===== src/rtl/rpsc_pkg.sv =====
// rpsc_pkg
// Shared types and constants for the RPSC cathode-anode supply sequencer.
//   state_t       : sequencer FSM states (4-bit, also exported as a diagnostic port)
//   fault_t       : latched fault codes, 0 = no fault
//   SB_*          : bit positions inside the 7-bit status bus
//   max_int       : elaboration-time helper for sizing the shared timer
//   status_fault  : maps a status word to the lowest-numbered fault code
package rpsc_pkg;

  localparam int STATUS_W = 7;

  // Status bus bit positions; a 1 on any of them is a fault.
  localparam int SB_CARD_POS    = 0;
  localparam int SB_AIR_GRID    = 1;
  localparam int SB_WATER_ANODE = 2;
  localparam int SB_WATER_GRID  = 3;
  localparam int SB_DC_PS       = 4;
  localparam int SB_U_CA_LOW    = 5;
  localparam int SB_I_CA_HIGH   = 6;

  typedef enum logic [3:0] {
    IDLE      = 4'd0,
    FAN_START = 4'd1,
    CA_PERM   = 4'd2,
    CA_SETTLE = 4'd3,
    CA_DELAY  = 4'd4,
    RUN       = 4'd5,
    SHUTDOWN  = 4'd6,
    TRIP      = 4'd7,
    LOCKOUT   = 4'd8
  } state_t;

  // Codes 1..7 are status bit index + 1, so their order follows the bus.
  typedef enum logic [3:0] {
    FLT_NONE         = 4'd0,
    FLT_CARD_POS     = 4'd1,
    FLT_AIR_GRID     = 4'd2,
    FLT_WATER_ANODE  = 4'd3,
    FLT_WATER_GRID   = 4'd4,
    FLT_DC_PS        = 4'd5,
    FLT_ST_U_CA_LOW  = 4'd6,
    FLT_ST_I_CA_HIGH = 4'd7,
    FLT_G1_NOT_OK    = 4'd8,
    FLT_FAN_TMO      = 4'd9,
    FLT_PS_TMO       = 4'd10,
    FLT_PS_LOST      = 4'd11,
    FLT_I_CA_HIGH    = 4'd12,
    FLT_U_CA_LOW     = 4'd13
  } fault_t;

  function automatic int max_int(input int a, input int b);
    return (a > b) ? a : b;
  endfunction

  // Scanning from the top bit down lets the lowest set bit overwrite last,
  // which gives the "lowest code wins" priority.
  function automatic fault_t status_fault(input logic [STATUS_W-1:0] st);
    fault_t code;
    code = FLT_NONE;
    for (int i = STATUS_W - 1; i >= 0; i--) begin
      if (st[i]) code = fault_t'(4'(i + 1));
    end
    return code;
  endfunction

endpackage


===== src/rtl/rpsc_ca_sequencer_if.sv =====
// rpsc_ca_sequencer_if
// Bundles the sequencer's status inputs and command/diagnostic outputs.
//   master : controller / card side (drives requests and feedback, reads commands)
//   slave  : the sequencer itself
// Inputs : start_req, stop_req, ack_clr, status[6:0], g1_not_ok, fan_act,
//          ca_ps_act, i_ca_high, u_ca_low
// Outputs: fan_on_cmd, ca_on_perm, ca_delay_done, ca_ok, alarm,
//          fault_code[3:0], retry_cnt[1:0], state[3:0]
interface rpsc_ca_sequencer_if;
  import rpsc_pkg::*;

  logic                start_req;
  logic                stop_req;
  logic                ack_clr;
  logic [STATUS_W-1:0] status;
  logic                g1_not_ok;
  logic                fan_act;
  logic                ca_ps_act;
  logic                i_ca_high;
  logic                u_ca_low;

  logic                fan_on_cmd;
  logic                ca_on_perm;
  logic                ca_delay_done;
  logic                ca_ok;
  logic                alarm;
  logic [3:0]          fault_code;
  logic [1:0]          retry_cnt;
  logic [3:0]          state;

  modport master (
    output start_req, stop_req, ack_clr, status, g1_not_ok,
           fan_act, ca_ps_act, i_ca_high, u_ca_low,
    input  fan_on_cmd, ca_on_perm, ca_delay_done, ca_ok, alarm,
           fault_code, retry_cnt, state
  );

  modport slave (
    input  start_req, stop_req, ack_clr, status, g1_not_ok,
           fan_act, ca_ps_act, i_ca_high, u_ca_low,
    output fan_on_cmd, ca_on_perm, ca_delay_done, ca_ok, alarm,
           fault_code, retry_cnt, state
  );

endinterface


===== src/rtl/rpsc_cycle_timer.sv =====
// rpsc_cycle_timer
// Clear/enable up-counter with a terminal compare against a runtime limit.
//   clk   : system clock
//   reset : synchronous, active-low reset
//   clr   : synchronous clear (wins over en)
//   en    : count enable
//   limit : terminal value; done is high while count == limit
//   done  : terminal-compare output
module rpsc_cycle_timer #(
  parameter int WIDTH = 8
) (
  input  logic             clk,
  input  logic             reset,
  input  logic             clr,
  input  logic             en,
  input  logic [WIDTH-1:0] limit,
  output logic             done
);

  logic [WIDTH-1:0] count;

  // Counter restarts from zero whenever the owner changes phase.
  always_ff @(posedge clk) begin
    if (!reset || clr) begin
      count <= '0;
    end else if (en) begin
      count <= count + WIDTH'(1);
    end
  end

  assign done = (count == limit);

endmodule


===== src/rtl/rpsc_ca_sequencer.sv =====
// rpsc_ca_sequencer
// Start-up and protection sequencer for the RPSC cathode-anode supply:
// fan spin-up, supply permit, settle, hold-off, run monitoring, trip with
// bounded auto-retry, and lockout.
//   clk   : system clock
//   reset : synchronous, active-low reset
//   bus   : rpsc_ca_sequencer_if.slave (status inputs, registered command
//           outputs, latched fault code, retry count, state diagnostics)
module rpsc_ca_sequencer
  import rpsc_pkg::*;
#(
  parameter int FAN_TMO_CYC = 400,
  parameter int PS_TMO_CYC  = 200,
  parameter int SETTLE_CYC  = 4,
  parameter int DELAY_CYC   = 16,
  parameter int COOL_CYC    = 100,
  parameter int RETRY_MAX   = 2
) (
  input logic               clk,
  input logic               reset,
  rpsc_ca_sequencer_if.slave bus
);

  localparam int MAX_CYC = max_int(max_int(max_int(FAN_TMO_CYC, PS_TMO_CYC),
                                           max_int(SETTLE_CYC, DELAY_CYC)),
                                   COOL_CYC);
  localparam int TW = $clog2(MAX_CYC) + 1;

  state_t          state_q, next_state;
  fault_t          fault_q, fault_d, trip_code, mon_code;
  logic [1:0]      retry_q, retry_d;
  logic            live_fault;
  logic            fan_q, perm_q, run_q, alarm_q;
  logic            fan_d, perm_d, run_d, alarm_d;
  logic            tmr_clr, tmr_en, tmr_done;
  logic [TW-1:0]   tmr_limit;

  rpsc_cycle_timer #(.WIDTH(TW)) u_timer (
    .clk   (clk),
    .reset (reset),
    .clr   (tmr_clr),
    .en    (tmr_en),
    .limit (tmr_limit),
    .done  (tmr_done)
  );

  // Fault monitor: later assignments override earlier ones, so the
  // lowest-numbered active fault ends up in mon_code. Which faults are
  // armed depends on how far the start-up sequence has progressed.
  always_comb begin
    live_fault = (|bus.status) || bus.g1_not_ok;
    mon_code   = FLT_NONE;
    if (state_q inside {CA_DELAY, RUN}) begin
      if (bus.u_ca_low)  mon_code = FLT_U_CA_LOW;
      if (bus.i_ca_high) mon_code = FLT_I_CA_HIGH;
    end
    if ((state_q inside {CA_SETTLE, CA_DELAY, RUN}) && !bus.ca_ps_act) begin
      mon_code = FLT_PS_LOST;
    end
    if (bus.g1_not_ok) mon_code = FLT_G1_NOT_OK;
    if (|bus.status)   mon_code = status_fault(bus.status);
  end

  // Next-state logic. In each active state the order is fault, then stop,
  // then feedback/timer advance. Timer limits are N-1 so that a timed
  // state lasts exactly N cycles.
  always_comb begin
    next_state = state_q;
    trip_code  = FLT_NONE;
    tmr_en     = 1'b0;
    tmr_limit  = '0;
    case (state_q)
      IDLE: begin
        if (bus.start_req && !live_fault) next_state = FAN_START;
      end
      FAN_START: begin
        tmr_en    = 1'b1;
        tmr_limit = TW'(FAN_TMO_CYC - 1);
        if (mon_code != FLT_NONE) begin
          next_state = TRIP;
          trip_code  = mon_code;
        end else if (bus.stop_req) begin
          next_state = SHUTDOWN;
        end else if (bus.fan_act) begin
          next_state = CA_PERM;
        end else if (tmr_done) begin
          next_state = TRIP;
          trip_code  = FLT_FAN_TMO;
        end
      end
      CA_PERM: begin
        tmr_en    = 1'b1;
        tmr_limit = TW'(PS_TMO_CYC - 1);
        if (mon_code != FLT_NONE) begin
          next_state = TRIP;
          trip_code  = mon_code;
        end else if (bus.stop_req) begin
          next_state = SHUTDOWN;
        end else if (bus.ca_ps_act) begin
          next_state = CA_SETTLE;
        end else if (tmr_done) begin
          next_state = TRIP;
          trip_code  = FLT_PS_TMO;
        end
      end
      CA_SETTLE: begin
        tmr_en    = 1'b1;
        tmr_limit = TW'(SETTLE_CYC - 1);
        if (mon_code != FLT_NONE) begin
          next_state = TRIP;
          trip_code  = mon_code;
        end else if (bus.stop_req) begin
          next_state = SHUTDOWN;
        end else if (tmr_done) begin
          next_state = CA_DELAY;
        end
      end
      CA_DELAY: begin
        tmr_en    = 1'b1;
        tmr_limit = TW'(DELAY_CYC - 1);
        if (mon_code != FLT_NONE) begin
          next_state = TRIP;
          trip_code  = mon_code;
        end else if (bus.stop_req) begin
          next_state = SHUTDOWN;
        end else if (tmr_done) begin
          next_state = RUN;
        end
      end
      RUN: begin
        if (mon_code != FLT_NONE) begin
          next_state = TRIP;
          trip_code  = mon_code;
        end else if (bus.stop_req) begin
          next_state = SHUTDOWN;
        end
      end
      SHUTDOWN: begin
        tmr_en    = 1'b1;
        tmr_limit = TW'(COOL_CYC - 1);
        if (tmr_done) next_state = IDLE;
      end
      TRIP: begin
        // retry_q already includes the increment taken on TRIP entry.
        tmr_en    = 1'b1;
        tmr_limit = TW'(COOL_CYC - 1);
        if (tmr_done) begin
          if ((32'(retry_q) < RETRY_MAX) && !live_fault) next_state = FAN_START;
          else                                          next_state = LOCKOUT;
        end
      end
      LOCKOUT: begin
        if (bus.ack_clr && !live_fault) next_state = IDLE;
      end
      default: next_state = IDLE;
    endcase
  end

  // Bookkeeping and Moore output decode from the upcoming state, so the
  // registered outputs change on the same edge as the state register.
  always_comb begin
    fault_d = fault_q;
    retry_d = retry_q;
    if ((next_state == TRIP) && (state_q != TRIP)) begin
      if (retry_q != 2'b11)       retry_d = retry_q + 2'd1;
      if (fault_q == FLT_NONE)    fault_d = trip_code;
    end else if ((state_q == LOCKOUT) && (next_state == IDLE)) begin
      fault_d = FLT_NONE;
      retry_d = '0;
    end else if ((state_q == SHUTDOWN) && (next_state == IDLE)) begin
      retry_d = '0;
    end

    fan_d   = next_state inside {FAN_START, CA_PERM, CA_SETTLE, CA_DELAY,
                                 RUN, SHUTDOWN, TRIP};
    perm_d  = next_state inside {CA_PERM, CA_SETTLE, CA_DELAY, RUN};
    run_d   = (next_state == RUN);
    alarm_d = live_fault || (fault_d != FLT_NONE) || (next_state == LOCKOUT);
    tmr_clr = (next_state != state_q);
  end

  // State and output registers. Reset drops all commands immediately
  // (no cooling run-on) while alarm keeps tracking the live inputs.
  always_ff @(posedge clk) begin
    if (!reset) begin
      state_q <= IDLE;
      fault_q <= FLT_NONE;
      retry_q <= '0;
      fan_q   <= 1'b0;
      perm_q  <= 1'b0;
      run_q   <= 1'b0;
      alarm_q <= live_fault;
    end else begin
      state_q <= next_state;
      fault_q <= fault_d;
      retry_q <= retry_d;
      fan_q   <= fan_d;
      perm_q  <= perm_d;
      run_q   <= run_d;
      alarm_q <= alarm_d;
    end
  end

  assign bus.fan_on_cmd    = fan_q;
  assign bus.ca_on_perm    = perm_q;
  assign bus.ca_delay_done = run_q;
  assign bus.ca_ok         = run_q;
  assign bus.alarm         = alarm_q;
  assign bus.fault_code    = fault_q;
  assign bus.retry_cnt     = retry_q;
  assign bus.state         = state_q;

endmodule


===== src/flat_wrapper.sv =====
// flat-port wrapper written by rule: the top's interface ports become plain ports
module rpsc_ca_sequencer_flat import rpsc_pkg::*;
#(
  parameter int FAN_TMO_CYC = 400,
  parameter int PS_TMO_CYC  = 200,
  parameter int SETTLE_CYC  = 4,
  parameter int DELAY_CYC   = 16,
  parameter int COOL_CYC    = 100,
  parameter int RETRY_MAX   = 2
)
  (clk, reset, bus_start_req, bus_stop_req, bus_ack_clr, bus_status, bus_g1_not_ok, bus_fan_act, bus_ca_ps_act, bus_i_ca_high, bus_u_ca_low, bus_fan_on_cmd, bus_ca_on_perm, bus_ca_delay_done, bus_ca_ok, bus_alarm, bus_fault_code, bus_retry_cnt, bus_state);
  rpsc_ca_sequencer_if bus_i ();
  input logic clk;
  input logic reset;
  input wire logic [$bits(bus_i.start_req)-1:0] bus_start_req;
  input wire logic [$bits(bus_i.stop_req)-1:0] bus_stop_req;
  input wire logic [$bits(bus_i.ack_clr)-1:0] bus_ack_clr;
  input wire logic [$bits(bus_i.status)-1:0] bus_status;
  input wire logic [$bits(bus_i.g1_not_ok)-1:0] bus_g1_not_ok;
  input wire logic [$bits(bus_i.fan_act)-1:0] bus_fan_act;
  input wire logic [$bits(bus_i.ca_ps_act)-1:0] bus_ca_ps_act;
  input wire logic [$bits(bus_i.i_ca_high)-1:0] bus_i_ca_high;
  input wire logic [$bits(bus_i.u_ca_low)-1:0] bus_u_ca_low;
  output wire logic [$bits(bus_i.fan_on_cmd)-1:0] bus_fan_on_cmd;
  output wire logic [$bits(bus_i.ca_on_perm)-1:0] bus_ca_on_perm;
  output wire logic [$bits(bus_i.ca_delay_done)-1:0] bus_ca_delay_done;
  output wire logic [$bits(bus_i.ca_ok)-1:0] bus_ca_ok;
  output wire logic [$bits(bus_i.alarm)-1:0] bus_alarm;
  output wire logic [$bits(bus_i.fault_code)-1:0] bus_fault_code;
  output wire logic [$bits(bus_i.retry_cnt)-1:0] bus_retry_cnt;
  output wire logic [$bits(bus_i.state)-1:0] bus_state;
  assign bus_i.start_req = bus_start_req;
  assign bus_i.stop_req = bus_stop_req;
  assign bus_i.ack_clr = bus_ack_clr;
  assign bus_i.status = bus_status;
  assign bus_i.g1_not_ok = bus_g1_not_ok;
  assign bus_i.fan_act = bus_fan_act;
  assign bus_i.ca_ps_act = bus_ca_ps_act;
  assign bus_i.i_ca_high = bus_i_ca_high;
  assign bus_i.u_ca_low = bus_u_ca_low;
  assign bus_fan_on_cmd = bus_i.fan_on_cmd;
  assign bus_ca_on_perm = bus_i.ca_on_perm;
  assign bus_ca_delay_done = bus_i.ca_delay_done;
  assign bus_ca_ok = bus_i.ca_ok;
  assign bus_alarm = bus_i.alarm;
  assign bus_fault_code = bus_i.fault_code;
  assign bus_retry_cnt = bus_i.retry_cnt;
  assign bus_state = bus_i.state;
  rpsc_ca_sequencer #(.FAN_TMO_CYC(FAN_TMO_CYC), .PS_TMO_CYC(PS_TMO_CYC), .SETTLE_CYC(SETTLE_CYC), .DELAY_CYC(DELAY_CYC), .COOL_CYC(COOL_CYC), .RETRY_MAX(RETRY_MAX)) u_core (.clk(clk), .reset(reset), .bus(bus_i));
endmodule

===== config.mk =====
export PLATFORM = ihp-sg13g2
export DESIGN_NAME = rpsc_ca_sequencer_flat
export DESIGN_NICKNAME = d
export VERILOG_FILES = /design/src/rtl/rpsc_pkg.sv /design/src/rtl/rpsc_ca_sequencer_if.sv /design/src/rtl/rpsc_cycle_timer.sv /design/src/rtl/rpsc_ca_sequencer.sv /design/src/flat_wrapper.sv
export SDC_FILE = /design/constraint.sdc
export NUM_CORES = 1
export LEC_CHECK = 0
export ABC_AREA = 1
export ABC_CLOCK_PERIOD_IN_PS = 2500
export CAP_MARGIN = 20
export CORE_ASPECT_RATIO = 1.2
export CORE_UTILIZATION = 41
export DETAILED_ROUTE_END_ITERATION = 6
export DONT_BUFFER_PORTS = 1
export PLACE_DENSITY = 0.58
export REMOVE_ABC_BUFFERS = 1
export SYNTH_ARGS = -nofsm -noshare
export SYNTH_HDL_FRONTEND = slang
export SYNTH_SLANG_ARGS = --single-unit

===== constraint.sdc =====
create_clock -name clk -period 2.5 [get_ports clk]
set_clock_uncertainty 0.15 [all_clocks]
set_input_delay 0.375 -clock clk [delete_from_list [all_inputs] [get_ports clk]]
set_output_delay 0.375 -clock clk [all_outputs]
set_load 0.03 [all_outputs]

==> impl_metrics.toml <==
[run_status]
status = "finished, final reports clean"

[cells_and_area]
diodes = 0
layout.cells.non_filler = 317
final-seq-area_um2 = 1180
multi_input_area_um2 = 1800
fin_nets = 336
area_growth_syn_to_layout_pct = 11.8
post_route_cells_drive_above_1_share = 0.114
fillers = 501
final_area_um2 = 3610

[placement]
dp_hpwl_um = 4990
place_ws_ps = 184
io_buffers = 0
place_area_um2 = 3430
place_congestion = 0.462
dp.cells = 299

[power]
ir_drop_v = 0.00370
leakage_nw = 256
pwr_density_cell_nw_per_um2 = 446

[floorplanning]
rows = 25
dieArea_um2 = 15300
ios = 32
core_area_um2 = 7620
initial_core_util = 0.423
die_w_um = 116
die_y_um = 132
tap_cells = 0

[cts]
clockBufferDepth = 2
cts_sinks = 24
clkTransAtPathRegs_ps = 50
cts.root.buffer_cell = "buf_4"
clk_latency_ps = 200
cts_htree_levels = 2
numCtsBuffers = 5
cts_tree = "built"
cts_hold_buf = 0

[timing]
final-setup-viol-count = 0
hold_violations = 0
fmax_ghz = 0.444
maxSlewViolCount = 0
tightest_slew_ps = 300
drv_fanout = 0
fin_crit_sh = 0.901
min_period_ps = 2250
maxSlewHeadroom = 0.880
postLayoutSetupSlackWorst_ps = 248

[logic_synthesis]
netlist_instances = 271
synth_top_area_frac = 0.365
synthMostInstantiatedCell = "nand2_1"
synth_ff_type = "dfrbpq_1"
yosysSeqAreaShare = 0.365
yosysWarnings = 1
synth.avg_cell_area_um2 = 11.9
ys_ff_latch = 24
synth.distinct_cells = 28
synth_top_cell_by_area = "dfrbpq_1"
synth_common_cells = "nand2_1 (52), nor2_1 (37), inv_1 (35)"
syn-cell-area_um2 = 3220
synthTopCellsByArea = "dfrbpq_1 (36%), nand2_1 (12%), nor2_1 (8.3%)"

[setup_path]
path_common_cell = "nand2_1"
cp.buffers_inverters = 1
end_kind = "register"
slowest_delay_ps = 240
criticalPathCategory = "reg -> reg"
crit_chain = "nor2_2, buf_1, nand2_2, nand3_1, nand2b_1, nand2_1, nor2b_1, nand2_2, nand2_1, nand3_1, nor2_2, nand2_2, nor4_2, a21oi_1, nor2_1, nand2_1, nand2_1, nand2_1"
start_kind = "register"
arrival_ps = 2180
worstPathMaxFanout = 8
path_delay_family = "simple AND/OR/NAND/NOR gates"
critPathRequiredTime_ps = 2430
cpMaxStageDelayCell = "nor4_2"

[worst_hold_path]
holdCritPathClass = "in -> reg"

[grt]
grt_pass1_wl_um = 9810
grt_remaining_overflow = 0
grt_max_degree = 9
grt_pass1_vias = 1598
grtUsageTotal = 0.0559
antenna_found_initial = 0

[drt]
drc = 0
routed_wl_um = 6000
avgViaCountPerCell = 5.35
wl_metal2_um = 3780
vias = 1695
dr_wl_metal3_um = 2060
first_iter_violations = 65
ant_nets = 0
dr_wl_metal4_um = 162
drtPass1Iterations = 4
post_drt_wl_per_cell_um = 18.9

[run]
drv_cap = 0
==> area by class of cell <==
type,count,share of cell area
inverters,40,0.0629
multi-input cells,204,0.500
clock buffers,5,0.0201
tie cells,24,0.0483
repair buffers,20,0.0403
flip-flops and latches,24,0.328
==> sequential cells by signal, summed over array words and instances, names as in the netlist <==
signal	flops
u_core.bus.ca_delay_done	1
u_core.bus.ca_on_perm	1
u_core.u_timer.count	10
u_core.bus.fault_code	4
u_core.bus.alarm	1
u_core.bus.fan_on_cmd	1
u_core.bus.state	4
u_core.bus.retry_cnt	2
==> power breakdown <==
part           internal (W)  total, W  switching, W
clock network     0.0000739  0.000158     0.0000834
registers          0.000616  0.000705     0.0000890
logic              0.000281  0.000744      0.000463
==> what timing repair did <==
action	CTS	global route
resized for setup	0	5
setup buffers	0	13
setup endpoints to repair	0	12
==> worst register-to-register path, stage delays in order (launching register included) <==
cell	delay, ps
dfrbpq_2	220
nor2_2	150
buf_1	120
nand2_2	60
nand3_1	60
nand2b_1	80
nand2_1	60
nor2b_1	120
nand2_2	140
nand2_1	60
nand3_1	130
nor2_2	140
nand2_2	90
nor4_2	240
a21oi_1	70
nor2_1	90
nand2_1	70
nand2_1	40
nand2_1	40
==> routing by layer <==
layer / global-route usage / up-vias / part of all wire
Metal1: - / 952 / -
Metal5: 0 / - / 0
Metal2: 0.166 / 712 / 0.63
Metal3: 0.0711 / 31 / 0.34
Metal4: 0 / 0 / 0.027
==> metrics by stage <==
step           hold WS [ps]  total power (W)  TNS, ps  utilization
2_1_floorplan           141          0.00124        0            -
3_3_place_gp            161          0.00140        0        0.450
3_5_place_dp            163          0.00140        0        0.450
4_1_cts                 121          0.00156        0        0.459
5_1_grt                 121          0.00174    -3.46        0.473
6_report                126          0.00161        0        0.473
==> placed cells by master, fill, tap and decap left out, drive strengths merged <==
cell type / netlist / final
nor2b: 12 / 12
nand2b: 10 / 10
a22oi: 2 / 2
buf: 2 / 25
xor2: 1 / 1
nor3: 13 / 13
nand4: 6 / 6
nand3: 16 / 16
a21o: 2 / 2
dfrbpq: 24 / 24
o21ai: 8 / 8
and2: 2 / 2
nand3b: 2 / 2
a21oi: 18 / 18
and3: 1 / 1
tiehi: 1 / 24
nor4: 3 / 3
inv: 40 / 40
xnor2: 2 / 2
nand2: 62 / 62
nor2: 44 / 44
==> cell families after synthesis <==
group | after synthesis | share of synthesized area
compound gates | 30 | 0.0895
flops | 24 | 0.365
simple gates | 171 | 0.455
xor+xnor | 3 | 0.0135
buf+inv | 42 | 0.0754
other cells | 1 | 0.00225
==> worst paths after layout <==
path | cells after the start | slack [ps] | end | from
setup / recovery | 18 | 250 | u_core.bus.alarm | u_core.bus.state[2]
hold / removal | 2 | 130 | u_core.bus.fault_code[1] | reset
setup reg to reg | 18 | 250 | u_core.bus.alarm | u_core.bus.state[2]
hold reg to reg | 2 | 170 | u_core.u_timer.count[4] | u_core.u_timer.count[4]
Note: power is estimated with default switching activity, not from simulation.
